## src/rtl/fft_stage_sequencer_if.sv

```systemverilog
// Frame/stage handshake bundle of the FFT stage sequencer.
// master = sequencer side, slave = upstream requester plus stage controllers.
interface fft_stage_sequencer_if #(
    parameter int STAGE_ID_W = 3
);
    logic                  frame_start;
    logic                  stage_finish;
    logic                  stage_start;
    logic [STAGE_ID_W-1:0] stage_sel;
    logic                  busy;
    logic                  frame_done;
    logic [7:0]            frame_count;
    logic                  error;

    modport master (
        input  frame_start,
        input  stage_finish,
        output stage_start,
        output stage_sel,
        output busy,
        output frame_done,
        output frame_count,
        output error
    );

    modport slave (
        output frame_start,
        output stage_finish,
        input  stage_start,
        input  stage_sel,
        input  busy,
        input  frame_done,
        input  frame_count,
        input  error
    );
endinterface

```

## src/rtl/fft_stage_sequencer.sv

```systemverilog
// Sequences the butterfly stages of one FFT frame via start/finish handshakes.
// Optional per-stage watchdog compiled in with `define FFT_SEQ_TIMEOUT_EN.
module fft_stage_sequencer #(
    parameter int NUM_STAGES     = 5,
    parameter int STAGE_ID_W     = 3,
    parameter int TIMEOUT_CYCLES = 64
) (
    input  logic                         clk,
    input  logic                         reset_n,
    fft_stage_sequencer_if.master        bus
);
    typedef enum logic [1:0] {
        S_IDLE,
        S_LAUNCH,
        S_WAIT,
        S_DONE
    } state_t;

    localparam logic [STAGE_ID_W-1:0] LAST_SEL = STAGE_ID_W'(NUM_STAGES - 1);

    if (((1 << STAGE_ID_W) < NUM_STAGES) || (NUM_STAGES < 1) || (TIMEOUT_CYCLES < 1)) begin : g_bad_cfg
        $error("fft_stage_sequencer: invalid NUM_STAGES/STAGE_ID_W/TIMEOUT_CYCLES");
    end

    state_t                state_q, state_d;
    logic [STAGE_ID_W-1:0] sel_q, sel_d;
    logic                  start_q, start_d;
    logic                  busy_q, busy_d;
    logic                  done_q, done_d;
    logic [7:0]            count_q, count_d;
    logic                  err_q, err_d;

`ifdef FFT_SEQ_TIMEOUT_EN
    localparam int TMO_W = $clog2(TIMEOUT_CYCLES + 1);
    localparam logic [TMO_W-1:0] TMO_LAST = TMO_W'(TIMEOUT_CYCLES - 1);
    logic [TMO_W-1:0] tmo_q, tmo_d;
`endif

    always_comb begin
        state_d = state_q;
        sel_d   = sel_q;
        count_d = count_q;
        err_d   = err_q;
`ifdef FFT_SEQ_TIMEOUT_EN
        // Counts WAIT cycles without a finish; any other state restarts it.
        tmo_d   = (state_q == S_WAIT && !bus.stage_finish) ? tmo_q + TMO_W'(1) : '0;
`endif
        unique case (state_q)
            S_IDLE: begin
                if (bus.frame_start) begin
                    state_d = S_LAUNCH;
                    sel_d   = '0;
                    err_d   = 1'b0;
                end
            end
            S_LAUNCH: state_d = S_WAIT;
            S_WAIT: begin
                if (bus.stage_finish) begin
                    if (sel_q == LAST_SEL) begin
                        state_d = S_DONE;
                    end else begin
                        sel_d   = sel_q + STAGE_ID_W'(1);
                        state_d = S_LAUNCH;
                    end
                end
`ifdef FFT_SEQ_TIMEOUT_EN
                else if (tmo_q == TMO_LAST) begin
                    state_d = S_IDLE;
                    sel_d   = '0;
                    err_d   = 1'b1;
                end
`endif
            end
            S_DONE: begin
                count_d = count_q + 8'd1;
                sel_d   = '0;
                state_d = S_IDLE;
            end
            default: state_d = S_IDLE;
        endcase

        // Outputs are decoded from the next state so they register alongside it.
        start_d = (state_d == S_LAUNCH);
        busy_d  = (state_d != S_IDLE);
        done_d  = (state_d == S_DONE);
    end

    always_ff @(posedge clk or negedge reset_n) begin
        if (!reset_n) begin
            state_q <= S_IDLE;
            sel_q   <= '0;
            start_q <= 1'b0;
            busy_q  <= 1'b0;
            done_q  <= 1'b0;
            count_q <= '0;
            err_q   <= 1'b0;
        end else begin
            state_q <= state_d;
            sel_q   <= sel_d;
            start_q <= start_d;
            busy_q  <= busy_d;
            done_q  <= done_d;
            count_q <= count_d;
            err_q   <= err_d;
        end
    end

`ifdef FFT_SEQ_TIMEOUT_EN
    always_ff @(posedge clk or negedge reset_n) begin
        if (!reset_n) begin
            tmo_q <= '0;
        end else begin
            tmo_q <= tmo_d;
        end
    end
    assign bus.error = err_q;
`else
    assign bus.error = 1'b0;
`endif

    assign bus.stage_start = start_q;
    assign bus.stage_sel   = sel_q;
    assign bus.busy        = busy_q;
    assign bus.frame_done  = done_q;
    assign bus.frame_count = count_q;
endmodule

```

## src/flat_wrapper.sv

```systemverilog
// flat-port wrapper written by rule: the top's interface ports become plain ports
module fft_stage_sequencer_flat 
#(
    parameter int NUM_STAGES     = 5,
    parameter int STAGE_ID_W     = 3,
    parameter int TIMEOUT_CYCLES = 64
)
  (clk, reset_n, bus_frame_start, bus_stage_finish, bus_stage_start, bus_stage_sel, bus_busy, bus_frame_done, bus_frame_count, bus_error);
  fft_stage_sequencer_if #(.STAGE_ID_W(STAGE_ID_W)) bus_i ();
  input  logic clk;
  input  logic reset_n;
  input wire logic [$bits(bus_i.frame_start)-1:0] bus_frame_start;
  input wire logic [$bits(bus_i.stage_finish)-1:0] bus_stage_finish;
  output wire logic [$bits(bus_i.stage_start)-1:0] bus_stage_start;
  output wire logic [$bits(bus_i.stage_sel)-1:0] bus_stage_sel;
  output wire logic [$bits(bus_i.busy)-1:0] bus_busy;
  output wire logic [$bits(bus_i.frame_done)-1:0] bus_frame_done;
  output wire logic [$bits(bus_i.frame_count)-1:0] bus_frame_count;
  output wire logic [$bits(bus_i.error)-1:0] bus_error;
  assign bus_i.frame_start = bus_frame_start;
  assign bus_i.stage_finish = bus_stage_finish;
  assign bus_stage_start = bus_i.stage_start;
  assign bus_stage_sel = bus_i.stage_sel;
  assign bus_busy = bus_i.busy;
  assign bus_frame_done = bus_i.frame_done;
  assign bus_frame_count = bus_i.frame_count;
  assign bus_error = bus_i.error;
  fft_stage_sequencer #(.NUM_STAGES(NUM_STAGES), .STAGE_ID_W(STAGE_ID_W), .TIMEOUT_CYCLES(TIMEOUT_CYCLES)) u_core (.clk(clk), .reset_n(reset_n), .bus(bus_i));
endmodule
```

## config.mk

```make
export PLATFORM = asap7
export DESIGN_NAME = fft_stage_sequencer_flat
export DESIGN_NICKNAME = d
export VERILOG_FILES = /design/src/rtl/fft_stage_sequencer_if.sv /design/src/rtl/fft_stage_sequencer.sv /design/src/flat_wrapper.sv
export SDC_FILE = /design/constraint.sdc
export NUM_CORES = 1
export LEC_CHECK = 0
export BUFFER_PORTS_ARGS = -buffer_cell BUFx4_ASAP7_75t_R
export CAP_MARGIN = 10
export CELL_PAD_IN_SITES_DETAIL_PLACEMENT = 0
export CELL_PAD_IN_SITES_GLOBAL_PLACEMENT = 1
export CORE_MARGIN = 2
export CORE_UTILIZATION = 45
export CORNER = TC
export DETAILED_ROUTE_END_ITERATION = 8
export MAX_ROUTING_LAYER = M5
export PLACE_DENSITY = 0.87
export SETUP_SLACK_MARGIN = 2.0
export SYNTH_ARGS = -nofsm -noshare
export SYNTH_HDL_FRONTEND = slang
export SYNTH_SLANG_ARGS = --single-unit
```

## constraint.sdc

```tcl
# times in ps, capacitances in fF
create_clock -name clk -period 360 [get_ports clk]
set_input_delay 72 -clock clk [delete_from_list [all_inputs] [get_ports clk]]
set_output_delay 72 -clock clk [all_outputs]
set_load 0.5 [all_outputs]
```

==> summary.md, run 1 <==
| Metric | Value |
|---|---|
| Final Util | `66.3%` |
| Cells after Synth | `76` |
| Status | `finished clean` |
| RD Place Congestion | `0.544` |
| Nets | `116` |
| Most frequent cells in the layout | `17 x BUFx4, 16 x INVx1, 16 x DFFASRHQNx1, 16 x TIEHIx1, 6 x AND2x2` |
| CP Launch Type | `register` |
| VDD IR max | `0.00605 V` |
| Largest net degree at the start of global routing | `17` |
| Final worst path period share | `around three quarters` |
| Die Height | `9.01 µm` |
| Post-Syn Area | `11.3 µm²` |
| Top cell type's share of synthesized area | `53.6%` |
| Crit path DAT | `293 ps` |
| Vias in the first global route | `673` |
| Maxcap violations | `0` |
| Routed vias | `727` |
| Synth area leader | `DFFASRHQNx1` |
| Sequential area share after synthesis | `53.6%` |
| Area contributors post-synth | `DFFASRHQNx1 54%, XNOR2x2 7.1%, INVx1 6.2%, AND2x2 4.6%, OAI21x1 3.1%` |
| Final Instance Area | `15.0 µm²` |
| Hold WC Path Type | `in -> async` |
| Row count | `17` |
| Iteration-0 DRC Markers | `13` |
| Drt drc | `0` |
| RSZ-0062 raised after global routing | `no` |
| Vias per cell | `between 5 and 6` |
| Core Footprint | `roughly 23 µm²` |
| Top FF cell, synth | `DFFASRHQNx1` |
| Share of layout cells above drive strength 1 | `33.3%` |
| CTS sink cnt | `16` |
| Setup CP Type | `reg -> reg` |
| Power per cell area | `13000 nW/µm²` |
| Die area | `81.3 µm²` |
| Layout area overhead | `32.2%` |
| Die span in x | `9.01 µm` |
| TritonCTS clock tree | `done` |
| Most common cell after layout, fill and taps aside | `BUFx4` |
| Total GRT Usage | `slightly below 4%` |
| DP HPWL | `roughly 150 µm` |
| Rel. slew slack | `80.8%` |
| H-Tree Depth | `1` |
| Layout Skew | `around 3.2 ps` |
| Gr ovfl total | `0` |
| Post-synthesis cell type count | `22` |
| DR WL/cell | `1.29 µm` |
| Post-synthesis compound-gate area fraction | `9.79%` |
| Worst-skew pair later-pin latency | `44 ps` |
| Total power | `0.194 mW` |
| Critical path data required time | `around 390 ps` |
| DP Area | `14.6 µm²` |
| Post-synthesis adder-cell area fraction | `0%` |
| Finish-stage setup viols | `0` |
| Final Max Tran Viols | `0` |
| Final Hold Fails | `0` |
| Ports | `19` |
| XOR/XNOR Fraction of Synth Area | `8.63%` |
| CTS Hold Buffers Added | `0` |
| Num CTS Buffers | `3` |
| Post-CTS setup buffer count | `0` |
| Largest family of logic cells by synthesized area | `simple AND/OR/NAND/NOR gates` |
| Synth async-reset ratio | `100%` |
| #FFs+latches synth | `16` |
| Minimum clock period after layout | `266 ps` |
| Syn avg cell area | `0.149 µm²` |
| Root Driver | `BUFx2` |
| Clk buf depth | `2` |
| Resized Gates After CTS | `0` |
| Slew @ Worst Pin | `slightly above 60 ps` |
| First-pass DRT Iterations | `4` |
| Final wirelength | `187 µm` |
| Fmax | `approximately 3800 MHz` |
| Simple-Gate Fraction of Synth Area | `19.1%` |
| First-pass GRT wire length | `300 µm` |
| Yosys Warn Count | `1` |
| Leak pwr | `10.7 nW` |
| Worst Setup End Kind | `register` |
| CP Max Fanout | `8` |
| Sum Neg Setup Slack | `0 ps` |
| Number of diodes | `0` |
| Starting Density | `50.2%` |
| Final ANT Viol Nets | `0` |
| Clk slew on worst S/H paths | `29 ps` |
| Port bufs | `17` |
-- state kept, by name, summed over array words and instances, names as in the netlist --
signal                  cells
u_core.bus.busy             1
u_core.bus.stage_sel        3
u_core.bus.frame_done       1
u_core.bus.stage_start      1
u_core.state_q              2
u_core.bus.frame_count      8
-- kinds of logic after synthesis --
kind of cell           count (synthesis)
buffers and inverters                 18
other                                  2
AND/OR/NAND/NOR                       24
XOR/XNOR                               6
AO/OA/AOI/OAI                         10
flip-flops                            16
-- power breakdown --
group | total, mW | internal, mW | switching, mW
Sequential | 0.0765 | 0.0629 | 0.0136
Combinational | 0.0829 | 0.0488 | 0.0341
Clock | 0.0347 | 0.0179 | 0.0168
-- worst max-delay path, stage by stage (launching register included) --
cell and delay [ps]:
DFFASRHQNx1 86, OR4x1 58, OR4x1 51, OR3x1 39, XNOR2x1 14
-- per-stage QoR --
| step | hold slack (ps) | worst slack [ps] | instances |
|---|---|---|---|
| floorplan | 50.8 | 106 | 91 |
| global placement | 65.5 | 99.3 | 141 |
| detailed placement | 65.4 | 96.1 | 141 |
| CTS | 26.0 | 93.8 | 145 |
| global route | 23.8 | 86.0 | 145 |
| finish | 25.0 | 93.8 | 145 |
-- layout make-up --
cell class / instances / area [µm²]
Fill cell: 123 / 7.60
Sequential cell: 16 / 6.07
Multi-Input combinational cell: 40 / 4.24
Timing Repair Buffer: 18 / 1.82
Tap cell: 34 / 0.991
Tie cell: 17 / 0.744
Inverter: 16 / 0.700
Clock buffer: 4 / 0.394
-- worst paths after layout --
path / startpoint / endpoint / slack (ps) / depth (start not counted)
setup / recovery: u_core.state_q[1] / u_core.bus.frame_count[7] / 94 / 4
hold / removal: reset_n / u_core.bus.frame_count[3] / 25 / 1
setup reg to reg: u_core.state_q[1] / u_core.bus.frame_count[7] / 94 / 4
hold reg to reg: u_core.bus.stage_sel[2] / u_core.bus.stage_sel[2] / 65 / 1
max in group asynchronous: reset_n / u_core.bus.frame_count[2] / 318 / 1
min in group clk: bus_stage_finish / u_core.bus.frame_done / 50 / 2
-- per-layer routing --
| metal | GRT usage, % | vias up | wire (µm) | share of wire [%] |
|---|---|---|---|---|
| M4 | 2.21 | 14 | 30 | 16 |
| M3 | 4.99 | 40 | 78 | 42 |
| M2 | 6.04 | 385 | 67 | 36 |
| M1 | - | 288 | - | - |
| M5 | 1.61 | 0 | 11 | 5.9 |
| M6 | - | 0 | 0 | 0 |
| M7 | - | - | 0 | 0 |
-- Yosys cell counts (2+ instances only) --
master / number
DFFASRHQNx1: 16
INVx1: 16
AND2x2: 6
XNOR2x2: 5
OR3x1: 4
AND3x1: 3
NAND2x1: 3
NOR2x1: 3
OAI21x1: 3
OR4x1: 3
AO21x1: 2
OA21x2: 2
Note: power is estimated with default switching activity, not from simulation.
==> run 2: changes to the inputs <==
ABC_AREA = 1   (was not set)
CORE_UTILIZATION = 43   (was 45)
PLACE_DENSITY = 0.83   (was 0.87)
clock period = 250 ps   (was 360 ps; I/O delays follow)
==> run 2 against run 1 <==
Compared with the run above:
- hold slack got worse by 18 ps
- power rose by 73%
- highest routed layer unchanged
- design area rose by 9.2%
- critical path depth fell by 2
- sequential cell count did not move
==> summary.md, run 2 <==
| Metric | Value |
|---|---|
| Cells after Synth | `91 (was 76)` |
| Setup WS post-layout | `20.0 ps (was 93.8 ps)` |
| Ports | `19 (unchanged)` |
| Die Height | `9.43 µm (was 9.01 µm)` |
| Sequential area share after synthesis | `47.8% (was 53.6%)` |
| Drt drc | `0 (unchanged)` |
| H-Tree Depth | `1 (unchanged)` |
| RD Place Congestion | `0.527 (was 0.544)` |
| Total GRT Usage | `4.01% (was 3.88%)` |
| Power per cell area | `20500 nW/µm² (was 13000 nW/µm²)` |
| Number of diodes | `0 (unchanged)` |
| Finish-stage setup viols | `0 (unchanged)` |
| Maxcap violations | `0 (unchanged)` |
| Sum Neg Setup Slack | `0 ps (unchanged)` |
| Post-synthesis cell type count | `21 (was 22)` |
| Final Max Tran Viols | `0 (unchanged)` |
| Commonest cells in the netlist | `20 x INVx1, 16 x DFFASRHQNx1, 11 x NAND2x1 (was 16 x DFFASRHQNx1, 16 x INVx1, 6 x AND2x2)` |
| DR WL/cell | `1.26 µm (was 1.29 µm)` |
| Leak pwr | `10.8 nW (was 10.7 nW)` |
| CP Max Fanout | `4 (was 8)` |
| Iteration-0 DRC Markers | `12 (was 13)` |
| DP HPWL | `180 µm (was 153 µm)` |
| Layout area overhead | `28.7% (was 32.2%)` |
| Vias in the first global route | `797 (was 673)` |
| Synth async-reset ratio | `100% (unchanged)` |
| Max reg flops | `8 (unchanged)` |
| Placed insts | `160 (was 141)` |
| Share of layout cells above drive strength 1 | `28.0% (was 33.3%)` |
| Nets | `131 (was 116)` |
| Resized Gates After CTS | `0 (unchanged)` |
| Most common cell after layout, fill and taps aside | `INVx1 (was BUFx4)` |
| Starting Density | `46.3% (was 50.2%)` |
| Core Footprint | `27.4 µm² (was 22.6 µm²)` |
| Status | `finished clean (unchanged)` |
| Finished Layout Cells | `163 (was 145)` |
| Final wirelength | `205 µm (was 187 µm)` |
| VDD IR max | `0.00719 V (was 0.00605 V)` |
| Layout Skew | `2.96 ps (was 3.21 ps)` |
| Largest net degree at the start of global routing | `17 (unchanged)` |
| Most frequent cells in the layout | `20 x INVx1, 17 x BUFx4, 16 x DFFASRHQNx1, 16 x TIEHIx1, 11 x NAND2x1 (was 17 x BUFx4, 16 x INVx1, 16 x DFFASRHQNx1, 16 x TIEHIx1, 6 x AND2x2)` |
| Top cell type's share of synthesized area | `47.8% (was 53.6%)` |
| WHS | `7.01 ps (was 25.0 ps)` |
| Post-CTS setup buffer count | `0 (unchanged)` |
| Slew @ Worst Pin | `60.6 ps (was 61.5 ps)` |
| Minimum clock period after layout | `230 ps` |
| RSZ-0062 raised after global routing | `no (unchanged)` |
| Worst Setup Slack post-DPL | `30.5 ps (was 96.1 ps)` |
| Crit path DAT | `180 ps (was 293 ps)` |
| Port bufs | `17 (unchanged)` |
| Final ANT Viol Nets | `0 (unchanged)` |
| Setup CP Type | `reg -> out (was reg -> reg)` |
| Vias per cell | `4.60 (was 5.01)` |
| Worst-skew pair later-pin latency | `42 ps (was 44 ps)` |
| Root Driver | `BUFx2 (unchanged)` |
| Final worst path period share | `92.0%` |
| Top-count cell post-synth | `INVx1` |
| Syn avg cell area | `0.139 µm² (was 0.149 µm²)` |
| Top FF cell, synth | `DFFASRHQNx1 (unchanged)` |
| TritonCTS clock tree | `done (unchanged)` |
| Hold WC Path Type | `in -> async (unchanged)` |
| First-pass DRT Iterations | `2 (was 4)` |
| Final Hold Fails | `0 (unchanged)` |
| Post-Syn Area | `12.7 µm² (was 11.3 µm²)` |
| Critical Path Start | `u_core.bus.stage_sel[0] (was u_core.state_q[1])` |
| Area contributors post-synth | `DFFASRHQNx1 48%, NAND2x1 7.6%, INVx1 6.9%, NOR2x1 5.5%, XOR2x2 5.1% (was DFFASRHQNx1 54%, XNOR2x2 7.1%, INVx1 6.2%, AND2x2 4.6%, OAI21x1 3.1%)` |
| Rel. slew slack | `81.1% (was 80.8%)` |
| CTS sink cnt | `16 (unchanged)` |
| Worst Setup End Kind | `output pin (was register)` |
| Synth area leader | `DFFASRHQNx1 (unchanged)` |
| Yosys Warn Count | `1 (unchanged)` |
| Routed vias | `749 (was 727)` |
| Clk slew on worst S/H paths | `25 ps (was 29 ps)` |
| Die span in x | `9.43 µm (was 9.01 µm)` |
| #FFs+latches synth | `16 (unchanged)` |
| Gr ovfl total | `0 (unchanged)` |
| Critical path data required time | `200 ps (was 387 ps)` |
| Row count | `19 (was 17)` |
| Clk buf depth | `2 (unchanged)` |
| Num CTS Buffers | `3 (unchanged)` |
| Die area | `88.9 µm² (was 81.3 µm²)` |
| Fmax | `4350 MHz` |
| CP Launch Type | `register (unchanged)` |
| First-pass GRT wire length | `349 µm (was 300 µm)` |
| R2R Path Start | `u_core.state_q[0] (was u_core.state_q[1])` |
| CTS Hold Buffers Added | `0 (unchanged)` |
[run 2: cell types whose count changed after synthesis, sizes merged, moves of 4 or more]
cell   delta
NAND2     +9
NOR2      +7
INV       +6
XNOR2     -6
AOI21     +4
XOR2      +4
[run 2: final timing paths]
kind	endpoint	slack [ps]	depth (start not counted)
max	bus_stage_sel[0]	20	2
min	u_core.bus.frame_count[0]	7	1
max reg2reg	u_core.bus.frame_count[5]	29	4
min in group clk	u_core.bus.stage_sel[0]	54	4
max in group asynchronous	u_core.bus.stage_sel[1]	226	1
min reg2reg	u_core.bus.frame_count[6]	62	1
[run 2: critical path, cell delays in order (launching register included)]
cell and delay (ps):
DFFASRHQNx1 74, INVx1 31, BUFx4 33
[run 2: report_power, final]
group / total [mW] / switching [mW] / internal (mW) / leakage [nW]
logic: 0.170 / 0.0856 / 0.0846 / 8.03
registers: 0.132 / 0.0303 / 0.102 / 2.54
clock network: 0.0332 / 0.0207 / 0.0125 / 0.205
[run 2: logic make-up (layout without fill, tap and decap cells)]
kind of cell              count (synthesis)  in the layout  synth area share (%)
and+or+nand+nor                          33             33                  26.9
other                                     2             17                 0.690
AOI/OAI and AO/OA                        13             13                  11.1
buffers and inverters                    23             42                  8.39
DFF                                      16             16                  47.8
xor gates and xnor gates                  4              4                  5.06
[run 2: final cells by class]
| type | count | area [µm²] |
|---|---|---|
| Tie cell | 17 | 0.744 |
| Tap cell | 38 | 1.11 |
| Sequential cell | 16 | 6.07 |
| Fill cell | 164 | 11.1 |
| Timing Repair Buffer | 17 | 1.74 |
| Inverter | 22 | 0.991 |
| Multi-Input combinational cell | 50 | 5.47 |
| Clock buffer | 3 | 0.219 |
[run 2: layer usage]
metal / track usage [%] / wire length, µm / up-vias
M1: - / - / 318
M2: 5.73 / 75 / 390
M7: - / 0 / -
M5: 1.95 / 10 / 0
M3: 5.82 / 98 / 30
M4: 1.65 / 21 / 11
M6: - / 0 / 0
[run 2: per-stage QoR]
stage               power [mW]  utilization (%)  cell area [µm²]
CTS                      0.340             59.5             16.3
floorplan                0.254                -             13.3
detailed placement       0.307             58.7             16.1
global route             0.351             59.5             16.3
global placement         0.306             58.7             16.1
finish                   0.335             59.5             16.3
==> run 3: changes to the inputs <==
MAX_ROUTING_LAYER = not set   (was M5)
==> run 3 against run 2 <==
Compared with the run above:
- combinational power barely moved
- non-clock buffer count did not move
- worst setup slack got worse by 0.29 ps
- critical endpoint is now bus_frame_count[4]
==> summary.md, run 3 (synthesis results as in run 2) <==
| Metric | Value |
|---|---|
| Status | `finished clean (unchanged)` |
| Routed vias | `776 (was 749)` |
| Total power | `0.337 mW (was 0.335 mW)` |
| Vias per cell | `4.76 (was 4.60)` |
| R2R setup slack | `28 ps (was 29 ps)` |
| Final Max Tran Viols | `0 (unchanged)` |
| WHS | `5.96 ps (was 7.01 ps)` |
| Cell family with most CP delay | `flip-flops (unchanged)` |
| Worst Setup Slack post-DPL | `30.2 ps (was 30.5 ps)` |
| Port bufs | `17 (unchanged)` |
| Core Footprint | `27.4 µm² (unchanged)` |
| Number of diodes | `0 (unchanged)` |
| Iteration-0 DRC Markers | `12 (unchanged)` |
| Rel. slew slack | `81.0% (was 81.1%)` |
| Final Util | `59.5% (unchanged)` |
| DP Area | `16.1 µm² (unchanged)` |
| Gr ovfl total | `0 (unchanged)` |
| Worst r2r path cells | `4 (unchanged)` |
| Starting Density | `46.3% (unchanged)` |
| Layout Skew | `3.22 ps (was 2.96 ps)` |
| Drt drc | `0 (unchanged)` |
| Root Driver | `BUFx2 (unchanged)` |
| Final wirelength | `206 µm (was 205 µm)` |
| Crit path buffers/inverters | `2 (unchanged)` |
| H-Tree Depth | `1 (unchanged)` |
| Layout area overhead | `28.7% (unchanged)` |
| Finish-stage setup viols | `0 (unchanged)` |
| First-pass GRT wire length | `349 µm (unchanged)` |
| Ports | `19 (unchanged)` |
| CTS sink cnt | `16 (unchanged)` |
| CP peak stage delay | `83 ps (was 74 ps)` |
| Hold WC Path Type | `in -> async (unchanged)` |
| RSZ-0062 raised after global routing | `no (unchanged)` |
| Finished Layout Cells | `163 (unchanged)` |
| Worst path slowest cell | `DFFASRHQNx1 (unchanged)` |
| M3 usage | `6.00% (was 5.82%)` |
| M2 GRT Util | `5.84% (was 5.73%)` |
| Row count | `19 (unchanged)` |
| Resized Gates After CTS | `0 (unchanged)` |
| Worst path cell trace | `INVx1 > BUFx4 (unchanged)` |
| Sum Neg Setup Slack | `0 ps (unchanged)` |
| Worst-skew pair later-pin latency | `42 ps (about the same)` |
| RD Place Congestion | `0.481 (was 0.527)` |
| CP Max Fanout | `4 (unchanged)` |
| Share of layout cells above drive strength 1 | `28.0% (unchanged)` |
| Final ANT Viol Nets | `0 (unchanged)` |
| Setup CP Type | `reg -> out (unchanged)` |
| M4 Usage GRT | `1.61% (was 1.65%)` |
| Reg-to-reg endpoint | `u_core.bus.frame_count[5] (unchanged)` |
| Maxcap violations | `0 (unchanged)` |
| Post-CTS setup buffer count | `0 (unchanged)` |
| R2R Path Start | `u_core.state_q[0] (unchanged)` |
| Slew @ Worst Pin | `60.7 ps (was 60.6 ps)` |
| TritonCTS clock tree | `done (unchanged)` |
| Final Hold Fails | `0 (unchanged)` |
| First-pass DRT Iterations | `3 (was 2)` |
| Critical path data required time | `200 ps (about the same)` |
| Power per cell area | `20600 nW/µm² (was 20500 nW/µm²)` |
| Top Usage Layer GRT | `M3 (unchanged)` |
| Total GRT Usage | `3.03% (was 4.01%)` |
| DR WL/cell | `1.26 µm (about the same)` |
| DP HPWL | `178 µm (was 180 µm)` |
| Minimum clock period after layout | `230 ps (about the same)` |
| Leak pwr | `10.8 nW (unchanged)` |
| Placed insts | `160 (unchanged)` |
| Final Instance Area | `16.3 µm² (unchanged)` |
| CTS Hold Buffers Added | `0 (unchanged)` |
| Worst Setup End Kind | `output pin (unchanged)` |
| Num CTS Buffers | `3 (unchanged)` |
| Die area | `88.9 µm² (unchanged)` |
| Die span in x | `9.43 µm (unchanged)` |
| Max reg flops | `8 (unchanged)` |
| Fmax | `4340 MHz (was 4350 MHz)` |
| Largest net degree at the start of global routing | `17 (unchanged)` |
| Die Height | `9.43 µm (unchanged)` |
| Setup WS post-layout | `19.7 ps (was 20.0 ps)` |
| Crit path DAT | `180 ps (about the same)` |
| Most frequent cells in the layout | `20 x INVx1, 17 x BUFx4, 16 x DFFASRHQNx1, 16 x TIEHIx1, 11 x NAND2x1 (unchanged)` |
| Vias in the first global route | `773 (was 797)` |
| Most common cell after layout, fill and taps aside | `INVx1 (unchanged)` |
| Final worst path period share | `92.1% (was 92.0%)` |
| VDD IR max | `0.00755 V (was 0.00719 V)` |
| CP Launch Type | `register (unchanged)` |
| Critical Path Start | `u_core.bus.frame_count[4] (was u_core.bus.stage_sel[0])` |
| Nets | `131 (unchanged)` |
| Clk buf depth | `2 (unchanged)` |
| Clk slew on worst S/H paths | `26 ps (was 25 ps)` |
run 3: cell counts in the layout (fill, tap and decap cells not counted):
Identical to the previous run, type by type.
run 3: where the power goes:
part | internal, mW | leakage (nW) | switching (mW) | total [mW]
Clock | 0.0125 | 0.205 | 0.0215 | 0.0340
Combinational | 0.0846 | 8.03 | 0.0858 | 0.170
Sequential | 0.102 | 2.54 | 0.0307 | 0.132
Total | 0.199 | 10.8 | 0.138 | 0.337
run 3: worst max-delay path by stage:
stage / endpoint / slack, ps / cells after the start
finish: bus_frame_count[4] / 20 / 2
global route: bus_frame_count[4] / 10 / 2
global placement: u_core.bus.stage_sel[1] / 35 / 5
detailed placement: u_core.bus.stage_sel[1] / 30 / 5
floorplan: u_core.bus.stage_sel[1] / 39 / 5
CTS: bus_frame_count[4] / 17 / 2
run 3: final cells by class:
type / count / area [µm²]
sequential: 16 / 6.07
inverter: 22 / 0.991
timing repair buffer: 17 / 1.74
fill: 155 / 11.1
clock buffer: 3 / 0.219
tie: 17 / 0.744
tap: 38 / 1.11
multi-input combinational: 50 / 5.47
run 3: layer usage:
layer / wire, µm / up-vias
M7: 0 / -
M6: 0 / 0
M5: 6 / 0
M4: 17 / 11
M3: 101 / 29
M2: 80 / 418
M1: - / 318
run 3: worst reg2reg max path, stage by stage, from the launching register on:
cell and delay [ps]:
DFFASRHQNx1 83, NOR2x2 37, INVx2 18, NOR3x1 28
XOR2x2 41
